## src/rtl/shift_pkg.sv

```systemverilog
// Shared types and sizes for the shift arbiter controller and its shift core.
package shift_pkg;

    localparam int SHIFT_WIDTH = 16;
    localparam int SHIFT_CNT_W = 4;

    typedef enum logic [1:0] {
        SLL = 2'b00,
        SRL = 2'b01,
        SRA = 2'b10,
        ROL = 2'b11
    } shift_op_e;

    typedef enum logic {
        EMPTY = 1'b0,
        FULL  = 1'b1
    } arb_state_e;

endpackage

```

## src/rtl/shift_core.sv

```systemverilog
// Combinational 16-bit shifter: SLL / SRL / SRA / ROL.
// Rotate logic exists only when SHIFT_ARB_ROTATE_EN is defined; otherwise ROL passes the operand and flags err.
module shift_core
    import shift_pkg::*;
#(
    parameter int WIDTH = SHIFT_WIDTH,
    parameter int CNT_W = SHIFT_CNT_W
) (
    input  logic [WIDTH-1:0] in_data,
    input  logic [CNT_W-1:0] cnt,
    input  shift_op_e        op,
    output logic [WIDTH-1:0] out_data,
    output logic             err
);

`ifdef SHIFT_ARB_ROTATE_EN
    logic [2*WIDTH-1:0] rot_full;
    assign rot_full = {in_data, in_data} << cnt;
`endif

    always_comb begin
        out_data = in_data;
        err      = 1'b0;
        case (op)
            SLL: out_data = in_data << cnt;
            SRL: out_data = in_data >> cnt;
            SRA: out_data = $signed(in_data) >>> cnt;
`ifdef SHIFT_ARB_ROTATE_EN
            ROL: out_data = rot_full[2*WIDTH-1:WIDTH];
`else
            ROL: err = 1'b1;
`endif
            default: out_data = in_data;
        endcase
    end

endmodule

```

## src/rtl/shift_arbiter_ctrl.sv

```systemverilog
// Round-robin arbiter sharing one shift_core between two requesters, with a one-entry tagged result buffer.
// Optional rotate support: define SHIFT_ARB_ROTATE_EN.
module shift_arbiter_ctrl
    import shift_pkg::*;
#(
    parameter int WIDTH = SHIFT_WIDTH,
    parameter int CNT_W = SHIFT_CNT_W
) (
    input  logic             clk,
    input  logic             rst,
    input  logic             req0_valid,
    output logic             req0_ready,
    input  logic [WIDTH-1:0] req0_in,
    input  logic [CNT_W-1:0] req0_cnt,
    input  logic [1:0]       req0_op,
    input  logic             req1_valid,
    output logic             req1_ready,
    input  logic [WIDTH-1:0] req1_in,
    input  logic [CNT_W-1:0] req1_cnt,
    input  logic [1:0]       req1_op,
    output logic             res_valid,
    input  logic             res_ready,
    output logic [WIDTH-1:0] res_data,
    output logic             res_id,
    output logic             res_err
);

    arb_state_e       state_q, state_d;
    logic             rr_ptr_q, rr_ptr_d;
    logic [WIDTH-1:0] res_data_q, res_data_d;
    logic             res_id_q, res_id_d;
    logic             res_err_q, res_err_d;

    logic             win_sel;
    logic             grant;
    logic [WIDTH-1:0] sel_in;
    logic [CNT_W-1:0] sel_cnt;
    logic [1:0]       sel_op;
    logic [WIDTH-1:0] core_out;
    logic             core_err;

    shift_core #(.WIDTH(WIDTH), .CNT_W(CNT_W)) u_core (
        .in_data  (sel_in),
        .cnt      (sel_cnt),
        .op       (shift_op_e'(sel_op)),
        .out_data (core_out),
        .err      (core_err)
    );

    always_comb begin
        // With a single valid requester it wins; rr_ptr only breaks ties.
        win_sel = (req0_valid && req1_valid) ? rr_ptr_q : req1_valid;
        grant   = (req0_valid || req1_valid) && ((state_q == EMPTY) || res_ready) && !rst;

        sel_in  = win_sel ? req1_in  : req0_in;
        sel_cnt = win_sel ? req1_cnt : req0_cnt;
        sel_op  = win_sel ? req1_op  : req0_op;

        req0_ready = grant && !win_sel;
        req1_ready = grant && win_sel;

        state_d    = state_q;
        rr_ptr_d   = rr_ptr_q;
        res_data_d = res_data_q;
        res_id_d   = res_id_q;
        res_err_d  = res_err_q;

        if (grant) begin
            state_d    = FULL;
            rr_ptr_d   = !win_sel;
            res_data_d = core_out;
            res_id_d   = win_sel;
            res_err_d  = core_err;
        end else if (res_ready) begin
            state_d = EMPTY;
        end
    end

    always_ff @(posedge clk) begin
        if (rst) begin
            state_q    <= EMPTY;
            rr_ptr_q   <= 1'b0;
            res_data_q <= '0;
            res_id_q   <= 1'b0;
            res_err_q  <= 1'b0;
        end else begin
            state_q    <= state_d;
            rr_ptr_q   <= rr_ptr_d;
            res_data_q <= res_data_d;
            res_id_q   <= res_id_d;
            res_err_q  <= res_err_d;
        end
    end

    assign res_valid = (state_q == FULL);
    assign res_data  = res_data_q;
    assign res_id    = res_id_q;
    assign res_err   = res_err_q;

endmodule
```

## config.mk

```make
export PLATFORM = ihp-sg13g2
export DESIGN_NAME = shift_arbiter_ctrl
export DESIGN_NICKNAME = d
export VERILOG_FILES = /design/src/rtl/shift_pkg.sv /design/src/rtl/shift_core.sv /design/src/rtl/shift_arbiter_ctrl.sv
export SDC_FILE = /design/constraint.sdc
export NUM_CORES = 1
export LEC_CHECK = 0
export BUFFER_PORTS_ARGS = -buffer_cell sg13g2_buf_2
export CAP_MARGIN = 20
export CORE_MARGIN = 25
export CORE_UTILIZATION = 55
export DETAILED_ROUTE_END_ITERATION = 10
export GPL_ROUTABILITY_DRIVEN = 1
export GPL_TIMING_DRIVEN = 0
export PLACE_DENSITY = 0.83
export SLEW_MARGIN = 10
export SYNTH_ARGS = -nofsm -noshare
export SYNTH_HDL_FRONTEND = slang
export SYNTH_SLANG_ARGS = --single-unit
```

## constraint.sdc

```tcl
create_clock -name clk -period 1.3 [get_ports clk]
set_input_delay 0.065 -clock clk [delete_from_list [all_inputs] [get_ports clk]]
set_output_delay 0.065 -clock clk [all_outputs]
set_load 0.03 [all_outputs]
```

==> flow_summary.ini, run 1 <==
[timing]
hold_viol = 0
holdWs_ns = 0.0948
slew_headroom_pct = 87.1
grt_setup_unrepaired = true
skew_ns = 0.00237
fin_ws_ns = -0.400
fin_crit_ns = 1.70
finalCritPeriodShare_pct = 131
setup_viol = 17
worst_pin_slew_ns = 0.324
fmax_mhz = 588
maxSlewViolCount = 0
drv_fanout = 0

[job]
drv_cap = 0

[synthesis]
ys_ff_latch = 20
synth.distinct_cells = 38
yosysWarnings = 1
synth_top_area_share_pct = 19.2
avgSynthCellArea_sq_um = 13.2
synth_top_cell_by_area = mux2_1
netlist_area_sq_um = 7000
yosys-top-cells-area = mux2_1 (19%), dfrbpq_1 (14%), a21oi_1 (6.0%)
syn_inst = 531
ys_seq_area_share_pct = 14.0

[route]
drt_iter0_drc = 1071
via_count = 5983
wl_per_cell_microns = 39.3
dr.pass1.iters = 5
drcViolationCount = 0
wl_microns = 28700
detail_route.vias_per_cell = 8.17
ant_nets = 0

[floorplan]
start_util_pct = 56.8
dieArea_sq_um = 26500
core_region_area_sq_um = 12300
n_tap_cell = 0
chipHeight_microns = 163
io-pin-count = 70
num_rows = 29
die_w_microns = 163

[placement]
place_hpwl_microns = 19400
placement.cell_area_sq_um = 8020
gp_congestion = 0.650
portBuffers = 61
dp_worst_setup_slack_ns = -1.12

[global_routing]
grt-ovfl-total = 0
grt_max_degree = 9
grt_antenna_before_repair = 0
grt_pass1_wl_microns = 39800
grt_pass1_vias = 5364
grt.total_usage_pct = 13.5

[cts]
h-tree-depth = 2
clockRootBuffer = buf_4
cts_buffer_depth = 2
clk_latency_ns = 0.19
cts_made_buffers = 5
cts_sinks = 20
cts_tree = built
clkTransAtPathRegs_ns = 0.04

[critical_path]
worstSetupPathType = reg2reg
worst_ep_arrival_time_ns = 1.72
crit_required_ns = 1.32
rr_worst_depth = 11
endpoint_kind = register
setup.worst_path.start_class = register
critPathMaxFanout = 8

[pwr]
fin_total_pwr_uw = 2940
leakage_uw = 0.268
peakVddDrop_mv = 6.61
p_per_area_nw_per_um2 = 310

[layout]
drive_above_1_share_pct = 27.6
antenna_cells = 0
utilization_pct = 77.1
nets = 783
area_growth_pct = 35.6
stdcell_area_sq_um = 9490

[worst_hold_path]
hold_depth = 4
min_path_type = in2reg

[run_status]
violations = setup timing
status = finished, violations left
## final timing paths
kind / start / endpoint / slack, ns
min: res_ready / res_valid$_SDFFE_PP0P_ / 0.09
max: rr_ptr_q$_SDFFE_PP0P_ / res_data[12]$_SDFFE_PP0P_ / -0.40
min reg2reg: res_id$_SDFFE_PP0P_ / res_id$_SDFFE_PP0P_ / 0.30
max reg2reg: rr_ptr_q$_SDFFE_PP0P_ / res_data[12]$_SDFFE_PP0P_ / -0.40
## layout make-up
class / count / area, sq um
Tie cell: 20 / 145
Inverter: 7 / 43.5
Fill cell: 497 / 2820
Clock buffer: 5 / 72.6
Timing Repair Buffer: 181 / 2070
Sequential cell: 20 / 982
Multi-Input combinational cell: 450 / 5480
Buffer: 49 / 697
## per-layer routing
layer   share of wire [%]  track usage [%]  vias up  wire (microns)
Metal4                 23             4.96      122            6550
Metal1                  -                -     2369               -
Metal2                 37             32.6     2618           10800
Metal3                 38             18.7      874           10800
Metal5                2.3           0.0808        -             651
## registers in the layout, summed over array words and instances, names as in the netlist
name / count
rr_ptr_q: 1
res_valid: 1
res_err: 1
res_id: 1
res_data: 16
## what timing repair did
| item | in CTS | in global routing |
|---|---|---|
| hold buffers | 0 | 0 |
| gates resized for setup | 116 | 21 |
| setup buffers | 66 | 17 |
| setup endpoints to repair | 21 | 18 |
| pin swaps | 55 | 35 |
## synth_stat cells (all sizes together)
cell type,number
tiehi,1
o21ai,39
mux4,10
nand4,3
and2,12
a22oi,17
xor2,1
buf,53
nor2b,25
mux2,74
nand2b,13
nand2,45
nor4,6
and3,11
a21oi,48
inv,7
or2,9
nor2,31
a221oi,24
nand3,24
or3,5
dfrbpq,20
a21o,18
or4,3
nor3,28
nand3b,4
## critical path: stages, from the launching register on
cell and delay, ns:
dfrbpq_2 0.20, nand2b_2 0.16, buf_8 0.11, buf_16 0.07
nand3_1 0.06, buf_2 0.11, nand2_2 0.09, buf_8 0.11
nor2_1 0.16, a22oi_1 0.17, and3_1 0.12, a221oi_1 0.19
## stage by stage
stage | TNS, ns | cells
floorplan | 0 | 550
global route | -5.55 | 732
CTS | -2.69 | 719
global placement | -3.02 | 611
detailed placement | -15.06 | 656
finish | -4.69 | 732
## cell families after synthesis
group,share of synthesized area (%)
buffers and inverters,10.1
xor gates and xnor gates,0.207
AOI/OAI and AO/OA,22.3
and+or+nand+nor,28.6
muxes,24.6
other,0.104
DFF,14.0
## placed cells by master, fill, tap and decap left out, drive strengths merged
| master | count |
|---|---|
| a21o | 18 |
| a21oi | 48 |
| a221oi | 24 |
| a22oi | 17 |
| and2 | 12 |
| and3 | 11 |
| buf | 235 |
| dfrbpq | 20 |
| inv | 7 |
| mux2 | 74 |
| mux4 | 10 |
| nand2 | 45 |
| nand2b | 13 |
| nand3 | 24 |
| nand3b | 4 |
| nand4 | 3 |
| nor2 | 31 |
| nor2b | 25 |
| nor3 | 28 |
| nor4 | 6 |
| o21ai | 39 |
| or2 | 9 |
| or3 | 5 |
| or4 | 3 |
| tiehi | 20 |
| xor2 | 1 |
## report_power, final
group / internal (uW) / switching (uW)
logic: 791 / 927
registers: 924 / 23.7
clock network: 141 / 135
total: 1860 / 1090
(Power assumes the default switching activity.)
==> run 2, diff against run 1 <==
- BUFFER_PORTS_ARGS: -buffer_cell sg13g2_buf_2 -> -buffer_cell sg13g2_buf_4
- PLACE_DENSITY: 0.83 -> 0.8
- clock period: 1.3 -> 1.78 ns (I/O delays scaled with it)
==> run 2 against run 1 <==
  * The run now ends clean
  * Routed wire length shrank 16%
  * Non-clock buffer count shrank 49
  * Clock power shrank 27%
  * Via count shrank 14%
  * Critical path type unchanged
  * Critical endpoint is now res_data[14]$_SDFFE_PP0P_
  * Largest power group unchanged
==> flow_summary.ini, run 2 (same netlist as run 1, synthesis figures left out) <==
[run_status]
status = finished, final reports clean

[route]
ant_nets = 0
drt_iter0_drc = 685
wl_per_cell_microns = 35.2
drcViolationCount = 0
wl_microns = 24000
dr.pass1.iters = 5
detail_route.vias_per_cell = 7.55
via_count = 5160

[cts]
h-tree-depth = 2
cts_made_buffers = 5
cts_buffer_depth = 2
hold_buffers = 0
cts_sinks = 20
cts_tree = built
clkTransAtPathRegs_ns = 0.04
clockRootBuffer = buf_4
clk_latency_ns = 0.19

[floorplan]
n_tap_cell = 0
die_w_microns = 163
chipHeight_microns = 163
dieArea_sq_um = 26500
io-pin-count = 70
num_rows = 29
start_util_pct = 56.8
core_region_area_sq_um = 12300

[timing]
worst_pin_slew_ns = 0.326
fin_crit_ns = 1.73
setup_viol = 0
finalCritPeriodShare_pct = 97.2
finalSetupTns_ns = 0
fmax_mhz = 578
skew_ns = 0.00303
slew_headroom_pct = 87.0
drv_fanout = 0
maxSlewViolCount = 0
fin_ws_ns = 0.0497
hold_viol = 0

[placement]
gp_congestion = 0.631
portBuffers = 61
placement.cell_area_sq_um = 8350
dp_worst_setup_slack_ns = -0.738
place_hpwl_microns = 19600

[worst_hold_path]
hp-start = res_ready
min_path_type = in2reg
hold_depth = 4

[global_routing]
grt.total_usage_pct = 11.9
grt_pass1_vias = 4852
grt_pass1_wl_microns = 34800
grt_antenna_before_repair = 0
grt-ovfl-total = 0
grt_max_degree = 9

[critical_path]
cp.depth = 13
critPathLaunch = rr_ptr_q$_SDFFE_PP0P_
timing.rr.start = rr_ptr_q$_SDFFE_PP0P_
critPathTopFamily = buffers and inverters
crit_buf_inv = 6
crit_chain = nand2b_2 -> buf_8 -> buf_8 -> nand3_1 -> buf_1 -> and2_1 -> buf_4 -> buf_8 -> buf_4 -> nor2_1 -> a21oi_1 -> a21oi_1 -> a221oi_1
crit_required_ns = 1.82
slowest_stage = dfrbpq_2
setup.worst_path.start_class = register
worst_ep_arrival_time_ns = 1.77
worstSetupPathType = reg2reg
endpoint_kind = register
critPathMaxFanout = 8
crit_top_cell = buf_8
rr_worst_depth = 13
cpPeakStageDelay_ns = 0.20

[layout]
final_common_cell = buf_4
nets = 734
area_growth_pct = 24.9
antenna_cells = 0
drive_above_1_share_pct = 21.5
stdcell_area_sq_um = 8740
layout_common_cells = buf_4 (82), mux2_1 (74), buf_1 (54), a21oi_1 (46), nand2_1 (43)
largest_register_ffs = 16
fillCellCount = 640

[pwr]
leakage_uw = 0.280
p_per_area_nw_per_um2 = 225
peakVddDrop_mv = 3.12

[job]
drv_cap = 0
==> run 2: cell types whose count changed in the layout (fill, tap and decap cells not counted), sizes merged <==
cell	previous run	this run
buf	235	186
==> run 2: timing repair <==
| action | in CTS | in global routing |
|---|---|---|
| pin swaps | 5 | 14 |
| resized for setup | 19 | 23 |
| setup buffers | 11 | 12 |
| setup endpoints to repair | 18 | 16 |
==> run 2: where the power goes <==
part	switching, uW	internal (uW)	total (uW)
clock	98.5	103	202
combinational	575	493	1070
sequential	19.4	675	694
==> run 2: area by class of cell <==
cell class / instances / area (sq um) / area share (%)
buffer: 53 / 679 / 7.76
clock buffer: 5 / 72.6 / 0.830
inverter: 7 / 43.5 / 0.498
multi-input combinational: 450 / 5310 / 60.8
sequential: 20 / 982 / 11.2
tie: 20 / 145 / 1.66
timing repair buffer: 128 / 1510 / 17.3
==> run 2: worst reg2reg max path: stages (launching register included) <==
cell	delay (ns)
dfrbpq_2	0.20
nand2b_2	0.17
buf_8	0.11
buf_8	0.08
nand3_1	0.06
buf_1	0.10
and2_1	0.10
buf_4	0.13
buf_8	0.09
buf_4	0.11
nor2_1	0.04
a21oi_1	0.10
a21oi_1	0.10
a221oi_1	0.17
==> run 2: final timing paths <==
check	slack, ns	endpoint
min	0.14	res_valid$_SDFFE_PP0P_
max	0.05	res_data[14]$_SDFFE_PP0P_
max reg2reg	0.05	res_data[14]$_SDFFE_PP0P_
min reg2reg	0.30	res_id$_SDFFE_PP0P_
==> run 2: metrics by stage <==
step | instances | total power (uW) | utilization [%] | hold slack (ns)
4_1_cts | 672 | 1910 | 69.6 | 0.138
6_report | 683 | 1960 | 71.0 | 0.141
3_3_place_gp | 611 | 1630 | 65.1 | 0.290
5_1_grt | 683 | 2040 | 71.0 | 0.150
2_1_floorplan | 550 | 1320 | - | 0.246
3_5_place_dp | 656 | 1680 | 67.8 | 0.294
==> run 2: per-layer routing <==
metal | wire (microns) | share of wire (%) | up-vias | track usage (%)
Metal5 | 317 | 1.3 | - | 0.148
Metal4 | 3740 | 16 | 39 | 2.36
Metal3 | 10000 | 42 | 522 | 17.7
Metal2 | 9970 | 41 | 2328 | 28.9
Metal1 | - | - | 2271 | -
==> run 3, diff against run 2 <==
- CORE_UTILIZATION: 55 -> 26
- PLACE_DENSITY: 0.8 -> 0.44
==> run 3 against run 2 <==
  * Power rose by 7.6%
  * Final area rose by 1.1%
  * Utilization decreased by 38 points
  * Sequential power barely moved
  * Highest routed layer unchanged
  * Routed wire length up 16%
  * Cell count up 0.29%
  * Critical path depth shrank 1
  * Fmax up 2.0%
  * Setup slack improved by 0.035 ns
==> flow_summary.ini, run 3 (same netlist as run 1, synthesis figures left out) <==
[run_status]
status = finished, final reports clean

[worst_hold_path]
holdPathEnd = res_valid$_SDFFE_PP0P_
min_path_type = in2reg
hold_depth = 4
hp-start = res_ready

[timing]
maxSlewViolCount = 0
fin_crit_ns = 1.70
hold_viol = 0
worst_pin_slew_ns = 0.343
finalSetupTns_ns = 0
setup_viol = 0
fin_ws_ns = 0.0843
finalCritPeriodShare_pct = 95.3
drv_fanout = 0
fmax_mhz = 590
slew_headroom_pct = 86.3
skew_ns = 0.00288

[layout]
finalNonFillerCells = 685
layout_common_cells = buf_4 (81), mux2_1 (74), buf_1 (58), nand2_1 (43), a21oi_1 (43)
area_growth_pct = 26.3
final_common_cell = buf_4
antenna_cells = 0
largest_register_ffs = 16
fillCellCount = 1834
nets = 736
drive_above_1_share_pct = 21.6

[route]
wl_metal3_microns = 12900
ant_nets = 0
drt_iter0_drc = 319
wl_per_cell_microns = 40.5
wl_metal4_microns = 1980
drcViolationCount = 0
dr.pass1.iters = 5
detail_route.vias_per_cell = 7.13
wl_microns = 27800
via_count = 4886
wl_metal2_microns = 12800

[critical_path]
r2r_slack_ns = 0.08
worst_ep_arrival_time_ns = 1.69
r2r-end = res_data[6]$_SDFFE_PP0P_
worstSetupPathType = reg2reg
setup.worst_path.start_class = register
crit_required_ns = 1.78
rr_worst_depth = 12
timing.rr.start = rr_ptr_q$_SDFFE_PP0P_
endpoint_kind = register
critPathMaxFanout = 8

[pwr]
p_sw_share_pct = 34.7
peakVddDrop_mv = 2.22
comb_power_share_pct = 51.6
leakage_uw = 1.15
p_per_area_nw_per_um2 = 239
fin_total_pwr_uw = 2110
clockPowerShare_pct = 15.5
power_switching_uw = 734
intPower_uw = 1380
power_frac_seq_pct = 33.0

[cts]
hold_buffers = 0
clockRootBuffer = buf_8
cts_made_buffers = 5
clk_latency_ns = 0.14
clkTransAtPathRegs_ns = 0.03
cts_tree = built
cts_buffer_depth = 2
cts_sinks = 20
h-tree-depth = 2

[floorplan]
start_util_pct = 26.4
io-pin-count = 70
dieArea_sq_um = 45800
n_tap_cell = 0
core_region_area_sq_um = 26500
chipHeight_microns = 214
die_w_microns = 214
num_rows = 43

[job]
drv_cap = 0

[placement]
portBuffers = 61
place_hpwl_microns = 23600
dp_cells = 656
gp_congestion = 0.506
dp_worst_setup_slack_ns = -0.802

[global_routing]
grt_pass1_vias = 4853
grt_max_degree = 9
grt_antenna_before_repair = 0
grt_pass1_wl_microns = 39600
grt-ovfl-total = 0
grt.total_usage_pct = 8.01
==> run 3: layout make-up <==
class / count / area, sq um / area share, %
inverter: 7 / 43.5 / 0.493
buffer: 52 / 662 / 7.49
clock buffer: 5 / 118 / 1.33
sequential: 20 / 982 / 11.1
multi-input combinational: 450 / 5340 / 60.4
tie: 20 / 145 / 1.64
timing repair buffer: 131 / 1550 / 17.5
==> run 3: per-layer routing <==
metal | global-route usage [%] | part of all wire [%]
Metal5 | 0 | 0.10
Metal4 | 0.464 | 7.1
Metal2 | 19.4 | 46
Metal3 | 12.9 | 47
==> run 3: how the worst max path moves through the flow <==
stage                     slack [ns]                  start                        end
after floorplan                 0.49  rr_ptr_q$_SDFFE_PP0P_   res_data[4]$_SDFFE_PP0P_
after global placement          0.08  rr_ptr_q$_SDFFE_PP0P_   res_data[9]$_SDFFE_PP0P_
after detailed placement       -0.80  rr_ptr_q$_SDFFE_PP0P_  res_data[13]$_SDFFE_PP0P_
after CTS                      0.001  rr_ptr_q$_SDFFE_PP0P_   res_data[3]$_SDFFE_PP0P_
after global routing           -0.02  rr_ptr_q$_SDFFE_PP0P_   res_data[6]$_SDFFE_PP0P_
final                           0.08  rr_ptr_q$_SDFFE_PP0P_   res_data[6]$_SDFFE_PP0P_
==> run 3: critical path, stage by stage, from the launching register on <==
cell	delay [ns]
dfrbpq_2	0.20
nand2b_2	0.15
buf_8	0.10
buf_16	0.08
nand3_1	0.04
buf_4	0.11
and2_1	0.09
buf_4	0.12
buf_4	0.11
buf_1	0.20
a21oi_1	0.11
or2_1	0.12
a221oi_1	0.13
==> run 3: timing repair <==
action / CTS / global route
endpoints found under the setup margin: 18 / 17
gates resized for setup: 25 / 16
pin swaps: 7 / 16
setup buffers: 19 / 8
==> run 3: power groups by stage <==
stage / registers, uW / logic, uW / clock network (uW)
2_1_floorplan: 745 / 580 / 0
3_3_place_gp: 701 / 993 / 0
3_5_place_dp: 702 / 1030 / 0
4_1_cts: 698 / 1060 / 336
5_1_grt: 702 / 1170 / 352
6_report: 696 / 1090 / 327
==> run 3: per-stage QoR <==
stage	hold WS [ns]	instance area [sq um]	utilization, %
4_1_cts	0.187	8690	32.8
5_1_grt	0.199	8840	33.3
3_3_place_gp	0.295	8020	30.2
6_report	0.189	8840	33.3
2_1_floorplan	0.246	7140	-
3_5_place_dp	0.295	8350	31.5
